--- src/rtl/mvm_pkg.sv ---
// Shared types and constants for the matrix-vector multiply controller.
package mvm_pkg;

  // Controller phases
  typedef enum logic [2:0] {
    IDLE   = 3'd0,
    LOAD_X = 3'd1,
    RUN    = 3'd2,
    DRAIN  = 3'd3,
    DONE   = 3'd4
  } state_t;

  // A-row memory read latency in cycles
  localparam int unsigned RD_LAT  = 1;

  // X vector is streamed as three 24-bit beats of three 8-bit elements
  localparam int unsigned X_W     = 24;
  localparam int unsigned X_BEATS = 3;

endpackage

--- src/rtl/mvm_align_pipe.sv ---
// Fixed-depth delay line used to align enables and addresses with the datapath.
module mvm_align_pipe #(
  parameter int unsigned DEPTH = 1,
  parameter int unsigned WIDTH = 1
) (
  input  logic             clk,
  input  logic             rst,
  input  logic [WIDTH-1:0] sig,
  output logic [WIDTH-1:0] sig_dly
);

  logic [WIDTH-1:0] stage [DEPTH];

  // Shift register, cleared by reset
  always_ff @(posedge clk) begin
    if (rst) begin
      for (int i = 0; i < DEPTH; i++) stage[i] <= '0;
    end else begin
      stage[0] <= sig;
      for (int i = 1; i < DEPTH; i++) stage[i] <= stage[i-1];
    end
  end

  assign sig_dly = stage[DEPTH-1];

endmodule

--- src/rtl/mvm_ctrl.sv ---
// Sequencer for a matrix-vector multiply: loads X, streams A-row reads, counts writebacks.
module mvm_ctrl
  import mvm_pkg::*;
#(
  parameter int unsigned ROWS   = 16,
  parameter int unsigned ADDR_W = 4
) (
  input  logic              clk,
  input  logic              rst,
  input  logic              start,
  input  logic [ADDR_W:0]   n_rows,
  input  logic              x_valid,
  input  logic [X_W-1:0]    x_data,
  output logic              x_ready,
  output logic [X_W-1:0]    x_reg1,
  output logic [X_W-1:0]    x_reg2,
  output logic [X_W-1:0]    x_reg3,
  output logic              a_rd_en,
  output logic [ADDR_W-1:0] a_addr,
  output logic              alu_en,
  input  logic              alu_web,
  output logic [ADDR_W-1:0] res_addr,
  output logic              busy,
  output logic              done
);

  localparam int unsigned     CNT_W    = ADDR_W + 1;
  localparam logic [CNT_W-1:0] ROWS_MAX = CNT_W'(ROWS);
  localparam logic [1:0]       LAST_BEAT = 2'(X_BEATS - 1);

  state_t             state;
  logic [CNT_W-1:0]   n_lat;
  logic [CNT_W-1:0]   rd_cnt;
  logic [CNT_W-1:0]   wb_cnt;
  logic [1:0]         x_cnt;
  logic [CNT_W:0]     wb_sum_c;

  // Writebacks including the one arriving this cycle, so DONE lines up with the last alu_web
  assign wb_sum_c = {1'b0, wb_cnt} + (CNT_W+1)'(alu_web);

  assign a_addr = rd_cnt[ADDR_W-1:0];

  // Controller FSM with registered outputs and job counters
  always_ff @(posedge clk) begin
    if (rst) begin
      state   <= IDLE;
      n_lat   <= '0;
      rd_cnt  <= '0;
      wb_cnt  <= '0;
      x_cnt   <= '0;
      x_ready <= 1'b0;
      x_reg1  <= '0;
      x_reg2  <= '0;
      x_reg3  <= '0;
      a_rd_en <= 1'b0;
      busy    <= 1'b0;
      done    <= 1'b0;
    end else begin
      done <= 1'b0;

      // Writebacks only count inside a job; saturate rather than wrap
      if (busy && alu_web && (wb_cnt != '1)) wb_cnt <= wb_cnt + CNT_W'(1);

      case (state)
        IDLE: begin
          if (start) begin
            n_lat   <= (n_rows > ROWS_MAX) ? ROWS_MAX : n_rows;
            x_cnt   <= '0;
            wb_cnt  <= '0;
            rd_cnt  <= '0;
            x_ready <= 1'b1;
            busy    <= 1'b1;
            state   <= LOAD_X;
          end
        end

        LOAD_X: begin
          if (x_valid) begin
            case (x_cnt)
              2'd0:    x_reg1 <= x_data;
              2'd1:    x_reg2 <= x_data;
              2'd2:    x_reg3 <= x_data;
              default: ;
            endcase
            if (x_cnt == LAST_BEAT) begin
              x_ready <= 1'b0;
              if (n_lat == '0) begin
                done  <= 1'b1;
                state <= DONE;
              end else begin
                a_rd_en <= 1'b1;
                rd_cnt  <= '0;
                state   <= RUN;
              end
            end else begin
              x_cnt <= x_cnt + 2'd1;
            end
          end
        end

        RUN: begin
          if (rd_cnt == n_lat - CNT_W'(1)) begin
            a_rd_en <= 1'b0;
            state   <= DRAIN;
          end else begin
            rd_cnt <= rd_cnt + CNT_W'(1);
          end
        end

        DRAIN: begin
          if (wb_sum_c == {1'b0, n_lat}) begin
            done  <= 1'b1;
            state <= DONE;
          end
        end

        DONE: begin
          busy  <= 1'b0;
          state <= IDLE;
        end

        default: begin
          a_rd_en <= 1'b0;
          x_ready <= 1'b0;
          busy    <= 1'b0;
          state   <= IDLE;
        end
      endcase
    end
  end

  // Data from the A memory arrives RD_LAT cycles after the read strobe
  mvm_align_pipe #(
    .DEPTH (RD_LAT),
    .WIDTH (1)
  ) u_en_pipe (
    .clk     (clk),
    .rst     (rst),
    .sig     (a_rd_en),
    .sig_dly (alu_en)
  );

  // Result address trails the read address by memory latency plus one MAC stage
  mvm_align_pipe #(
    .DEPTH (RD_LAT + 1),
    .WIDTH (ADDR_W)
  ) u_addr_pipe (
    .clk     (clk),
    .rst     (rst),
    .sig     (a_addr),
    .sig_dly (res_addr)
  );

endmodule

--- config.mk ---
export PLATFORM = asap7
export DESIGN_NAME = mvm_ctrl
export DESIGN_NICKNAME = d
export VERILOG_FILES = /design/src/rtl/mvm_pkg.sv /design/src/rtl/mvm_align_pipe.sv /design/src/rtl/mvm_ctrl.sv
export SDC_FILE = /design/constraint.sdc
export NUM_CORES = 1
export LEC_CHECK = 0
export ABC_AREA = 1
export BUFFER_PORTS_ARGS = -buffer_cell BUFx2_ASAP7_75t_R
export CORE_UTILIZATION = 60
export CORNER = BC
export CTS_BUF_LIST = BUFx4_ASAP7_75t_R
export CTS_CLUSTER_DIAMETER = 40
export DETAILED_ROUTE_END_ITERATION = 8
export PLACE_DENSITY = 0.85
export RECOVER_POWER = 50
export SYNTH_ARGS = -nofsm -noshare
export SYNTH_HDL_FRONTEND = slang
export SYNTH_SLANG_ARGS = --single-unit
--- constraint.sdc ---
# times in ps, capacitances in fF
create_clock -name clk -period 370 [get_ports clk]
set_clock_uncertainty 10 [all_clocks]
set_input_delay 0 -clock clk [delete_from_list [all_inputs] [get_ports clk]]
set_output_delay 0 -clock clk [all_outputs]
set_load 3 [all_outputs]
## Yosys cells after proc, flatten, opt, wreduce, memory -nomap -nowiden

Memories as Yosys holds them, arrays and structs flattened.
Cells that the tools add are included.

| cells by class | value |
|---|---|
| $add $sub $neg | 5 |
| $mul | 0 |
| divide/modulo/power cells | 0 |
| magnitude comparators | 1 |
| eq/ne operators | 17 |
| shift-type cells | 0 |
| mux-type cells | 43 |
| bitwise gates (word level) | 5 |
| reduce and logical (&&, ||, !) cells | 21 |

Operators with widths:

| cell | number |
|---|---|
| two-way mux 5 bit | 9 |
| two-way mux 3 bit | 6 |
| two-way mux 1 bit | 16 |
| != test 2 bit, second input constant | 8 |
| case mux 5 bit (3 select lines) | 1 |
| case mux 3 bit (4 select lines) | 1 |
| adder 5 x 1 -> 5 bit, second input constant | 2 |
| AND reduction 5 bit | 2 |
| AND reduction 3 bit | 3 |
| OR reduction 3 bit | 3 |
| two-way mux 4 bit | 2 |
| AND reduction 4 bit | 2 |
| adder 5 x 1 -> 6 bit | 1 |
| equality test 3 x 2 -> 1 bit, second input constant | 2 |
| equality test 6 x 5 -> 1 bit | 1 |
| two-way mux 2 bit | 3 |
| case mux 1 bit (3 select lines) | 2 |
| AND reduction 6 bit | 1 |
| equality test 5 bit | 1 |
| greater-than comparator 5 bit, second input constant | 1 |
| zero test 5 bit | 1 |
| != test 5 bit, second input constant | 1 |
| subtractor 5 x 1 -> 5 bit, second input constant | 1 |
| case mux 1 bit (2 select lines) | 2 |
| other kinds (15) | 20 |

| storage, ports and cells | value |
|---|---|
| register bits | 96 |
| bits in latches | 0 |
| memory bits (writable) | 9 |
| memory bits (read-only) | 0 |
| input bits | 34 |
| word-level logic and storage cells | 106 |
| memories | 2 |

Memory list:

| memory | depth | bits a word | read ports | clocked after memory_dff | write ports | line | text |
|---|---|---|---|---|---|---|---|
| u_addr_pipe.stage | 2 | 4 | 2 | 0 | 2 | mvm_align_pipe.sv:12 | `logic [WIDTH-1:0] stage [DEPTH];` |
| u_en_pipe.stage | 1 | 1 | 1 | 0 | 1 | mvm_align_pipe.sv:12 |  |

## Depth between registers and ports, before layout

Gate-level depths: netlist of run 1.

| logic depth | value |
|---|---|
| word-level depth | 5 |
| mapped depth | 12 |

## Cells and area by module

From an unflattened synthesis of run 1, not the netlist that was laid out.

| unflattened totals | value |
|---|---|
| cells, all modules | 579 |
| area, all modules | 74.343 um2 |

Modules (own cells, without submodules):

| module | instances | cells an instance | area each (um2) | sequential area each (um2) |
|---|---|---|---|---|
| mvm_ctrl | 1 | 546 | 69.401 | 27.994 |
| mvm_align_pipe (u_addr_pipe) | 1 | 29 | 4.403 | 2.333 |
| mvm_align_pipe (u_en_pipe) | 1 | 4 | 0.539 | 0.292 |

## Worst setup path after synthesis of run 1

Ideal clock, no wire load.

| path | value |
|---|---|
| path kind | reg2reg |
| start | reg state[0] |
| end | reg x_reg2[18] |
| library setup time | 15.2 ps |
| arrival | 185.4 ps |
| setup slack | 159.4 ps |
| cell stages (with the launch flop) | 8 |
| cell sequence | DFFHQNx1 INVx1 AND3x2 INVx2 OR4x1 BUFx2 NAND2x1 OA211x2 |

| between the ends | value |
|---|---|
| cells in the longest elaborated chain, start to end | 2 |

Ends and longest elaborated chain:

| what | line | text |
|---|---|---|
| start, declared | mvm_ctrl.sv:31 | `state_t state;` |
| start signal, assigned | mvm_ctrl.sv:46 | `state <= IDLE;` |
| start signal, assigned | mvm_ctrl.sv:73 | `state <= LOAD_X;` |
| start signal, assigned | mvm_ctrl.sv:89 | `state <= DONE;` |
| equality test 3 x 1 -> 1 bit | mvm_ctrl.sv:64 | `case (state)` |
| AND reduction 3 bit (no line) | - |  |
| end signal, assigned | mvm_ctrl.sv:81 | `2'd1: x_reg2 <= x_data;` |
| end, declared | mvm_ctrl.sv:16 | `output logic [X_W-1:0] x_reg2,` |

Every way passes these cells.
A chain may end at the register's enable or synchronous reset.

## Final worst setup path of run 1

| path | value |
|---|---|
| start | reg n_lat[1] |
| end | reg rd_cnt[4] |

| between the ends | value |
|---|---|
| cells in the longest elaborated chain, start to end | 4 |

Ends and longest elaborated chain:

| what | line | text |
|---|---|---|
| start, declared | mvm_ctrl.sv:32 | `logic [CNT_W-1:0] n_lat;` |
| start signal, assigned | mvm_ctrl.sv:67 | `n_lat <= (n_rows > ROWS_MAX) ? ROWS_MAX : n_rows;` |
| subtractor 5 x 1 -> 5 bit | mvm_ctrl.sv:102 | `if (rd_cnt == n_lat - CNT_W'(1)) begin` |
| equality test 5 bit | mvm_ctrl.sv:102 |  |
| != test 2 bit (no line) | - |  |
| AND reduction 6 bit (no line) * | - |  |
| end signal, assigned | mvm_ctrl.sv:106 | `rd_cnt <= rd_cnt + CNT_W'(1);` |
| end, declared | mvm_ctrl.sv:33 | `logic [CNT_W-1:0] rd_cnt;` |

Every way passes the cells marked *; elsewhere a longest branch is shown, timed or not.

==> impl_metrics.json, run 1 <==
{
  "period_minus_slack_ps": 253,
  "drc": 0,
  "critical_path.startpoint_type": "flip-flop",
  "r2r-end": "rd_cnt[4]",
  "rsz0062_at_grt": "false",
  "num_rows": 40,
  "powerDensity_nw_per_um2": 13100,
  "worst-endpoint-required_ps": 396,
  "finalHoldViolCount": 0,
  "fin_tns_setup_ps": 0,
  "htree_levels": 3,
  "grt_max_degree": 61,
  "cp_max_fo": 7,
  "synth.area.top_cells": "DFFHQNx1, NAND2x1, OA211x2",
  "wirelength_um": 1640,
  "path_delay_family": "simple AND/OR/NAND/NOR gates",
  "synth_common_cells": "INVx1, DFFHQNx1, NAND2x1",
  "postCtsSetupBuffers": 0,
  "hold_class": "in2reg",
  "cts_root_buf": "BUFx4",
  "synth_cell_type_count": 30,
  "routedWlPerCell_um": 1.78,
  "num_vias": 5928,
  "worst-path-buf-inv": 1,
  "slowest_delay_ps": 68,
  "grt_pass1_wl_um": 2630,
  "relSlewSlack_pct": 58.3,
  "reg2reg_depth": 9,
  "max_freq_mhz": 3950,
  "path_clk_slew_ps": 22,
  "clkSinkCount": 105,
  "avgSynthCellArea_um2": 0.124,
  "syn_nets": 627,
  "grt_overflow_total": 0,
  "ys_ff_latch": 105,
  "synth.largest_area_cell": "DFFHQNx1",
  "crit_type": "reg2reg",
  "status": "finished, final reports clean",
  "drive_above_1_share_pct": 50.4,
  "synth_most_common_cell": "INVx1",
  "cts_buffer_depth": 2,
  "hold_path_end": "rd_cnt[0]",
  "path_cells": "NAND3x2, NOR3x2, OAI21x1, NAND2x1, NAND2x1, OAI21x1, INVx3, NAND2x1, AOI21x1",
  "yosys_warnings": 1,
  "initial_core_util_pct": 61.9,
  "grt_usage_pct": 12.0,
  "crit_top_cell": "NAND2x1",
  "hold_depth": 6,
  "gp_congestion": 0.586,
  "synth_flop_cell": "DFFHQNx1",
  "arrival_ps": 280,
  "setup_violations": 0,
  "core_area_um2": 119,
  "syn-cell-area_um2": 73.7,
  "drv_cap": 0,
  "fin_crit_sh_pct": 68.4,
  "critPathSlowestCell": "DFFHQNx1",
  "die_h_um": 13.1,
  "leakage_nw": 60.6,
  "drv_slew": 0,
  "min_from": "rst",
  "ys_seq_area_share_pct": 41.5,
  "r2r-start": "n_lat[1]",
  "async_reset_ff_share_pct": 0,
  "ios": 119,
  "die_area_um2": 171,
  "areaGrowthSynthToFinish_pct": 28.0,
  "clkLatencyLatePin_ps": 50,
  "synth_cells": 593,
  "grt_pass1_vias": 5740,
  "cts_inserted_buffers": 9,
  "final_core_util_pct": 79.3,
  "dpl.hpwl_um": 1020,
  "drtAntennaViolNets": 0,
  "antenna_cells": 0,
  "endpoint_kind": "flip-flop",
  "worstMarginPinSlew_ps": 133,
  "worstSetupStartpoint": "n_lat[1]",
  "irDropWorstVdd_v": 0.00695,
  "drtPass1Iterations": 4,
  "drtIter0Drc": 154,
  "detail_route.vias_per_cell": 6.42,
  "synth_top_area_share_pct": 41.5,
  "dieWidth_um": 13.1,
  "cts_tree": "built",
  "port_buffers": 118,
  "nets": 872,
  "rrSetupSlack_ps": 117
}
## stage by stage
stage                     setup slack [ps]  std cells  hold WS (ps)  power (W)  instance area (um^2)
after global placement                 133        754          7.01   0.000984                  81.4
after global routing                   110        923          3.97    0.00127                  94.3
after CTS                              120        923          2.48    0.00123                  94.3
after floorplan                        159        593         -4.80   0.000926                  73.7
final                                  117        923          4.34    0.00124                  94.3
after detailed placement               127        754          7.02   0.000990                  81.4
## worst min-delay path: stages
cell and delay [ps]:
BUFx2 10, BUFx2 12, BUFx2 12, BUFx2 17, NOR2x1 10, AO22x2 15
## layout make-up
class / count / area, um^2
fillers: 502 / 24.6
flip-flops and latches: 105 / 30.6
clock buffers: 12 / 1.22
well taps: 80 / 2.33
inverters: 124 / 5.54
multi-input cells: 321 / 33.7
clock inverters: 4 / 0.554
repair buffers: 277 / 20.3
## metal layers
layer  GRT usage, %  wire length [um]  vias to the layer above
M1                -                 -                     2349
M2             24.4               548                     3096
M3             26.0               844                      404
M4             4.24               180                       79
M5             3.96                67                        0
M6                0                 0                        0
M7                0                 0                        -
## state kept, by name (all words and copies together), names as in the netlist
signal and count:
x_reg1 24, x_reg2 24, x_reg3 24, u_addr_pipe.stage 8
n_lat 5, rd_cnt 5, wb_cnt 5, state 3
x_cnt 2, a_rd_en 1, busy 1, done 1
u_en_pipe.stage 1, x_ready 1
## how the worst max path moves through the flow
stage	endpoint	slack (ps)	depth (start not counted)
finish	rd_cnt[4]	117	9
global route	rd_cnt[3]	110	9
CTS	rd_cnt[3]	120	9
detailed placement	rd_cnt[3]	127	10
global placement	rd_cnt[3]	133	10
floorplan	x_reg2[18]	159	7
## what timing repair did
action                                 in CTS  in global routing
hold buffers                              153                  0
resized for setup                           0                  0
endpoints found under the hold margin     102                  0
## power by group
part / internal (W) / switching (W)
logic: 0.000201 / 0.000255
clock network: 0.0000845 / 0.000143
registers: 0.000509 / 0.0000458
## placed cells by master (no fill, tap or decap), drive strengths merged, types with 12 or more instances in the layout
cell,instances
OA211,50
NAND2,86
NOR2,36
INV,127
AND3,12
OA21,52
DFFHQN,105
AOI21,22
BUF,289
OAI21,15
## cell families (layout without fill, tap and decap cells)
| kind of cell | Yosys count | in the layout | synth area share [%] |
|---|---|---|---|
| buf+inv | 167 | 417 | 12.7 |
| simple gates | 159 | 159 | 20.9 |
| compound gates | 153 | 153 | 22.9 |
| flops | 105 | 105 | 41.5 |
| xor+xnor | 9 | 9 | 1.96 |
(Power assumes the default switching activity.)
==> run 2, diff against run 1 <==
- CORE_UTILIZATION: 60 -> 52
- PLACE_DENSITY: 0.85 -> 0.78
- clock period: 370 -> 230 ps (I/O delays scaled with it)
==> run 2 against run 1 <==
Worst setup slack got worse by 110 ps. Critical path depth decreased by 2. Utilization decreased by 8.4 points. Final area increased by 3.1%. Maximum frequency increased by 11%. Power increased by 67%.
==> impl_metrics.json, run 2 (same netlist as run 1, synthesis figures left out) <==
{
  "gp_congestion": 0.574,
  "worst-endpoint-required_ps": 264,
  "core_area_um2": 137,
  "grt_usage_pct": 10.7,
  "cp_max_fo": 20,
  "ios": 119,
  "total_power_w": 0.00207,
  "wirelength_um": 1670,
  "period_minus_slack_ps": 228,
  "rsz0062_at_grt": "true",
  "max_freq_mhz": 4390,
  "num_rows": 43,
  "irDropWorstVdd_v": 0.00730,
  "antenna_cells": 0,
  "status": "finished, final reports clean",
  "fin_crit_sh_pct": 98.9,
  "endpoint_kind": "flip-flop",
  "path_delay_family": "simple AND/OR/NAND/NOR gates",
  "powerDensity_nw_per_um2": 21200,
  "areaGrowthSynthToFinish_pct": 32.0,
  "final_common_cell": "BUFx2",
  "dpl.hpwl_um": 1080,
  "clkSinkCount": 105,
  "drtAntennaViolNets": 0,
  "finalHoldViolCount": 0,
  "cts_inserted_buffers": 9,
  "drtIter0Drc": 177,
  "final_cell_mix": "BUFx2, INVx1, DFFHQNx1",
  "htree_levels": 3,
  "grt_max_degree": 83,
  "fin_tns_setup_ps": 0,
  "final_core_util_pct": 70.8,
  "cts_tree": "built",
  "slowest_delay_ps": 46,
  "die_area_um2": 193,
  "hold_class": "in2reg",
  "drtPass1Iterations": 4,
  "relSlewSlack_pct": 64.9,
  "routedWlPerCell_um": 1.75,
  "num_vias": 5981,
  "critical_path.startpoint_type": "flip-flop",
  "leakage_nw": 64.3,
  "drv_slew": 0,
  "die_h_um": 13.9,
  "setup_violations": 0,
  "worstMarginPinSlew_ps": 112,
  "crit_type": "reg2reg",
  "arrival_ps": 261,
  "grt_pass1_wl_um": 2680,
  "fin_cells": 953,
  "dp.cells": 780,
  "port_buffers": 118,
  "drv_cap": 0,
  "initial_core_util_pct": 53.7,
  "worst-path-buf-inv": 3,
  "hold_ws_ps": 1.92,
  "drc": 0,
  "path_cells": "INVx1, AND3x2, INVx2, OR4x1, BUFx3, NAND2x1, OA211x2",
  "reg.largest.list": "x_reg1: 24 flops, x_reg2: 24 flops, x_reg3: 24 flops",
  "detail_route.vias_per_cell": 6.28,
  "dieWidth_um": 13.9,
  "nets": 896,
  "clkLatencyLatePin_ps": 53,
  "critPathSlowestCell": "DFFHQNx1",
  "cts_buffer_depth": 2,
  "path_clk_slew_ps": 29,
  "drive_above_1_share_pct": 52.0,
  "grt_pass1_vias": 5848,
  "grt_overflow_total": 0,
  "cts_root_buf": "BUFx4"
}
==> run 2: cell types whose count changed in the layout (fill, tap and decap cells not counted), sizes merged <==
cell	before	now
BUF	289	310
CKINVDC	1	2
INV	127	129
==> run 2: path summary, 6_finish.rpt <==
| check | startpoint | to | slack [ps] | cells past startpoint |
|---|---|---|---|---|
| setup / recovery | state[0] | x_reg2[12] | 2 | 7 |
| hold reg to reg | u_addr_pipe.stage[0][1] | u_addr_pipe.stage[0][5] | 24 | 1 |
| hold / removal | rst | u_addr_pipe.stage[0][6] | 2 | 6 |
| setup reg to reg | state[0] | x_reg2[12] | 2 | 7 |
==> run 2: worst min-delay path, delay by kind of cell <==
family,cells,cell delay [ps]
simple gates,1,9
buf+inv,5,67
==> run 2: cell type report <==
type | instances | area (um^2)
Clock buffer | 9 | 0.919
Clock inverter | 7 | 1.18
Fill cell | 618 | 40.0
Inverter | 124 | 5.57
Multi-Input combinational cell | 321 | 33.7
Sequential cell | 105 | 30.6
Tap cell | 86 | 2.51
Timing Repair Buffer | 301 | 22.7
==> run 2: metal layers <==
metal	track usage (%)	vias up	routed length, um
M5	5.24	0	99
M4	3.59	102	153
M7	0	-	0
M1	-	2397	-
M3	22.1	333	839
M6	0	0	0
M2	21.2	3149	577
==> run 2: repair_timing <==
action                                  CTS  global route
endpoints found under the setup margin    2             6
hold endpoints to repair                103             1
setup buffers                             0             4
hold buffers                            152             1
resized for setup                         1             2
pin swaps                                 0             3
==> run 2: power by group <==
| group | leakage [nW] | switching [W] | internal [W] |
|---|---|---|---|
| Clock | 1.28 | 0.000268 | 0.000122 |
| Combinational | 45.7 | 0.000438 | 0.000363 |
| Sequential | 17.3 | 0.0000540 | 0.000820 |
==> run 2: through the flow <==
stage,instance area [um^2],setup WS [ps]
after floorplan,73.7,19.4
after global placement,83.6,6.25
after detailed placement,83.6,0.801
after CTS,96.8,2.86
after global routing,97.3,-3.78
final,97.3,2.44
==> run 3, diff against run 2 <==
- ABC_AREA: 1 -> unset
- CORE_MARGIN: unset -> 0.75
- CORE_UTILIZATION: 52 -> 51
- PLACE_DENSITY: 0.78 -> 0.77
- SLEW_MARGIN: unset -> 20
==> run 3 against run 2 <==
First-iteration DRC count decreased by 26%. Global-route usage shrank 0.26 points. Power shrank 8.2%. Utilization is 2.0 points lower. Sequential cell count is the same. Non-clock buffer count shrank 14. Clock power is 11% lower. Register-to-register slack gained 3 ps. Worst setup slack better by 2.7 ps. Hold slack better by 1.4 ps. Via count fell by 5.9%.
==> impl_metrics.json, run 3 <==
{
  "areaGrowthSynthToFinish_pct": 31.4,
  "hold_class": "in2reg",
  "clkLatencyLatePin_ps": 49,
  "endpoint_kind": "flip-flop",
  "synth_cell_type_count": 34,
  "num_vias": 5626,
  "status": "finished, final reports clean",
  "setup_violations": 0,
  "min_from": "x_valid",
  "max_freq_mhz": 4450,
  "syn-cell-area_um2": 68.9,
  "drc": 0,
  "leakage_nw": 57.9,
  "routedWlPerCell_um": 1.65,
  "multi_input_area_um2": 30.1,
  "finalHoldViolCount": 0,
  "detail_route.vias_per_cell": 6.38,
  "final_cell_mix": "BUFx2, DFFHQNx1, INVx1",
  "synth_xor_area_share_pct": 2.85,
  "nets": 827,
  "synth.area.top_cells": "DFFHQNx1, OA211x2, NAND2x1",
  "dieWidth_um": 13.1,
  "cts_inserted_buffers": 9,
  "fin_cells": 882,
  "synth_common_cells": "DFFHQNx1, INVx1, NAND2x1, OA211x2, BUFx2",
  "yosys_warnings": 1,
  "syn_nets": 573,
  "grt_max_degree": 61,
  "dpl.hpwl_um": 897,
  "synth-compound-area-share_pct": 21.0,
  "slowest_delay_ps": 55,
  "path_clk_slew_ps": 21,
  "worstSetupStartpoint": "state[0]",
  "postCtsSetupBuffers": 0,
  "gp_congestion": 0.573,
  "drive_above_1_share_pct": 53.3,
  "yosys.area_share.adder_pct": 0,
  "nFillCells": 615,
  "yosys.area_share.simple_pct": 19.9,
  "initial_core_util_pct": 52.4,
  "avgSynthCellArea_um2": 0.128,
  "synth_cells": 539,
  "crit_type": "reg2reg",
  "htree_levels": 3,
  "cts_buffer_depth": 2,
  "drv_cap": 0,
  "drtPass1Iterations": 4,
  "irDropWorstVdd_v": 0.00692,
  "die_area_um2": 172,
  "drtAntennaViolNets": 0,
  "grt_usage_pct": 10.4,
  "synth_comb_area_leader": "compound AO/OA/AOI/OAI gates",
  "final_core_util_pct": 68.8,
  "powerDensity_nw_per_um2": 20900,
  "async_reset_ff_share_pct": 0,
  "final_common_cell": "BUFx2",
  "arrival_ps": 257,
  "r2r-start": "state[0]",
  "critPathSlowestCell": "DFFHQNx1",
  "cp_max_fo": 49,
  "cts_tree": "built",
  "worst-path-buf-inv": 3,
  "grt_pass1_vias": 5498,
  "ios": 119,
  "reg.largest.list": "x_reg1: 24 flops, x_reg2: 24 flops, x_reg3: 24 flops",
  "clkSinkCount": 105,
  "drtIter0Drc": 131,
  "core_area_um2": 132,
  "ys_ff_latch": 105,
  "grt_overflow_total": 0,
  "cts_root_buf": "BUFx4",
  "path_delay_family": "buffers and inverters",
  "wirelength_um": 1450,
  "grt_pass1_wl_um": 2410,
  "dp.cells": 717,
  "path_cells": "BUFx3, OR5x1, BUFx6f, NAND2x1, OA211x2, BUFx2",
  "relSlewSlack_pct": 74.2,
  "num_rows": 42,
  "synth_flop_cell": "DFFHQNx1",
  "synth.largest_area_cell": "DFFHQNx1",
  "die_h_um": 13.1,
  "synth_most_common_cell": "DFFHQNx1",
  "ctsResizeCount": 0,
  "rsz0062_at_grt": "false",
  "ys_seq_area_share_pct": 44.4,
  "antenna_cells": 0,
  "period_minus_slack_ps": 225,
  "seqCellArea_um2": 30.6,
  "worst-endpoint-required_ps": 262,
  "critical_path.startpoint_type": "flip-flop",
  "fin_tns_setup_ps": 0,
  "port_buffers": 118,
  "synth_top_area_share_pct": 44.4,
  "worstMarginPinSlew_ps": 82.5,
  "drv_slew": 0,
  "fin_crit_sh_pct": 97.8
}
## run 3: changes by cell type after synthesis, moves of 7 or more
cell / previous run / this run
OA21x2: 52 / 9
OA211x2: 50 / 82
INVx1: 118 / 101
AOI21x1: 22 / 6
NOR2x1: 34 / 20
OAI21x1: 15 / 2
AO21x1: 9 / 16
## run 3: kinds of logic after synthesis
kind of cell | Yosys count
buf+inv | 148
compound gates | 124
flops | 105
simple gates | 150
xor+xnor | 12
## run 3: report_power, final
part	internal (W)	switching [W]
clock network	0.000118	0.000230
logic	0.000347	0.000337
registers	0.000804	0.0000604
## run 3: timing repair
action                                  4_1_cts  5_1_grt
endpoints found under the setup margin        0        0
endpoints found under the hold margin        98        1
hold buffers                                148        1
## run 3: path summary, 6_finish.rpt
check	slack, ps	cells after the start	endpoint
worst max-delay path	5	6	x_reg2[20]
worst min-delay path	3	5	x_cnt[1]
worst max register to register	5	6	x_reg2[20]
worst min register to register	22	1	u_addr_pipe.stage[0][6]
## run 3: layout make-up
class                           count  area share [%]
Clock buffer                       10            1.13
Clock inverter                      6           0.483
Inverter                          104            5.05
Multi-Input combinational cell    286            33.2
Sequential cell                   105            33.8
Tap cell                           84            2.70
Timing Repair Buffer              287            23.6
## run 3: metrics by stage
stage	hold slack, ps	total power (W)	cell area [um^2]	setup WS (ps)
global placement	13.5	0.00150	78.4	10.6
finish	3.35	0.00190	90.6	5.14
floorplan	1.08	0.00139	68.9	12.5
global route	1.20	0.00195	90.6	4.42
CTS	-5.54	0.00190	90.6	12.2
detailed placement	13.6	0.00151	78.4	8.48
## run 3: layer usage
metal  vias up  share of wire (%)  track usage (%)  wire length (um)
M7           -                  0                0                 0
M3         318                 51             21.6               747
M2        2974                 37             22.1               542
M4          82                7.2             2.92               105
M6           0                  0                0                 0
M5           0                3.9             3.90                57
M1        2252                  -                -                 -
## run 3: worst reg2reg max path, stage delays in order, from the launching register on
cell,delay (ps)
DFFHQNx1,55
BUFx3,24
OR5x1,34
BUFx6f,28
NAND2x1,33
OA211x2,21
BUFx2,13
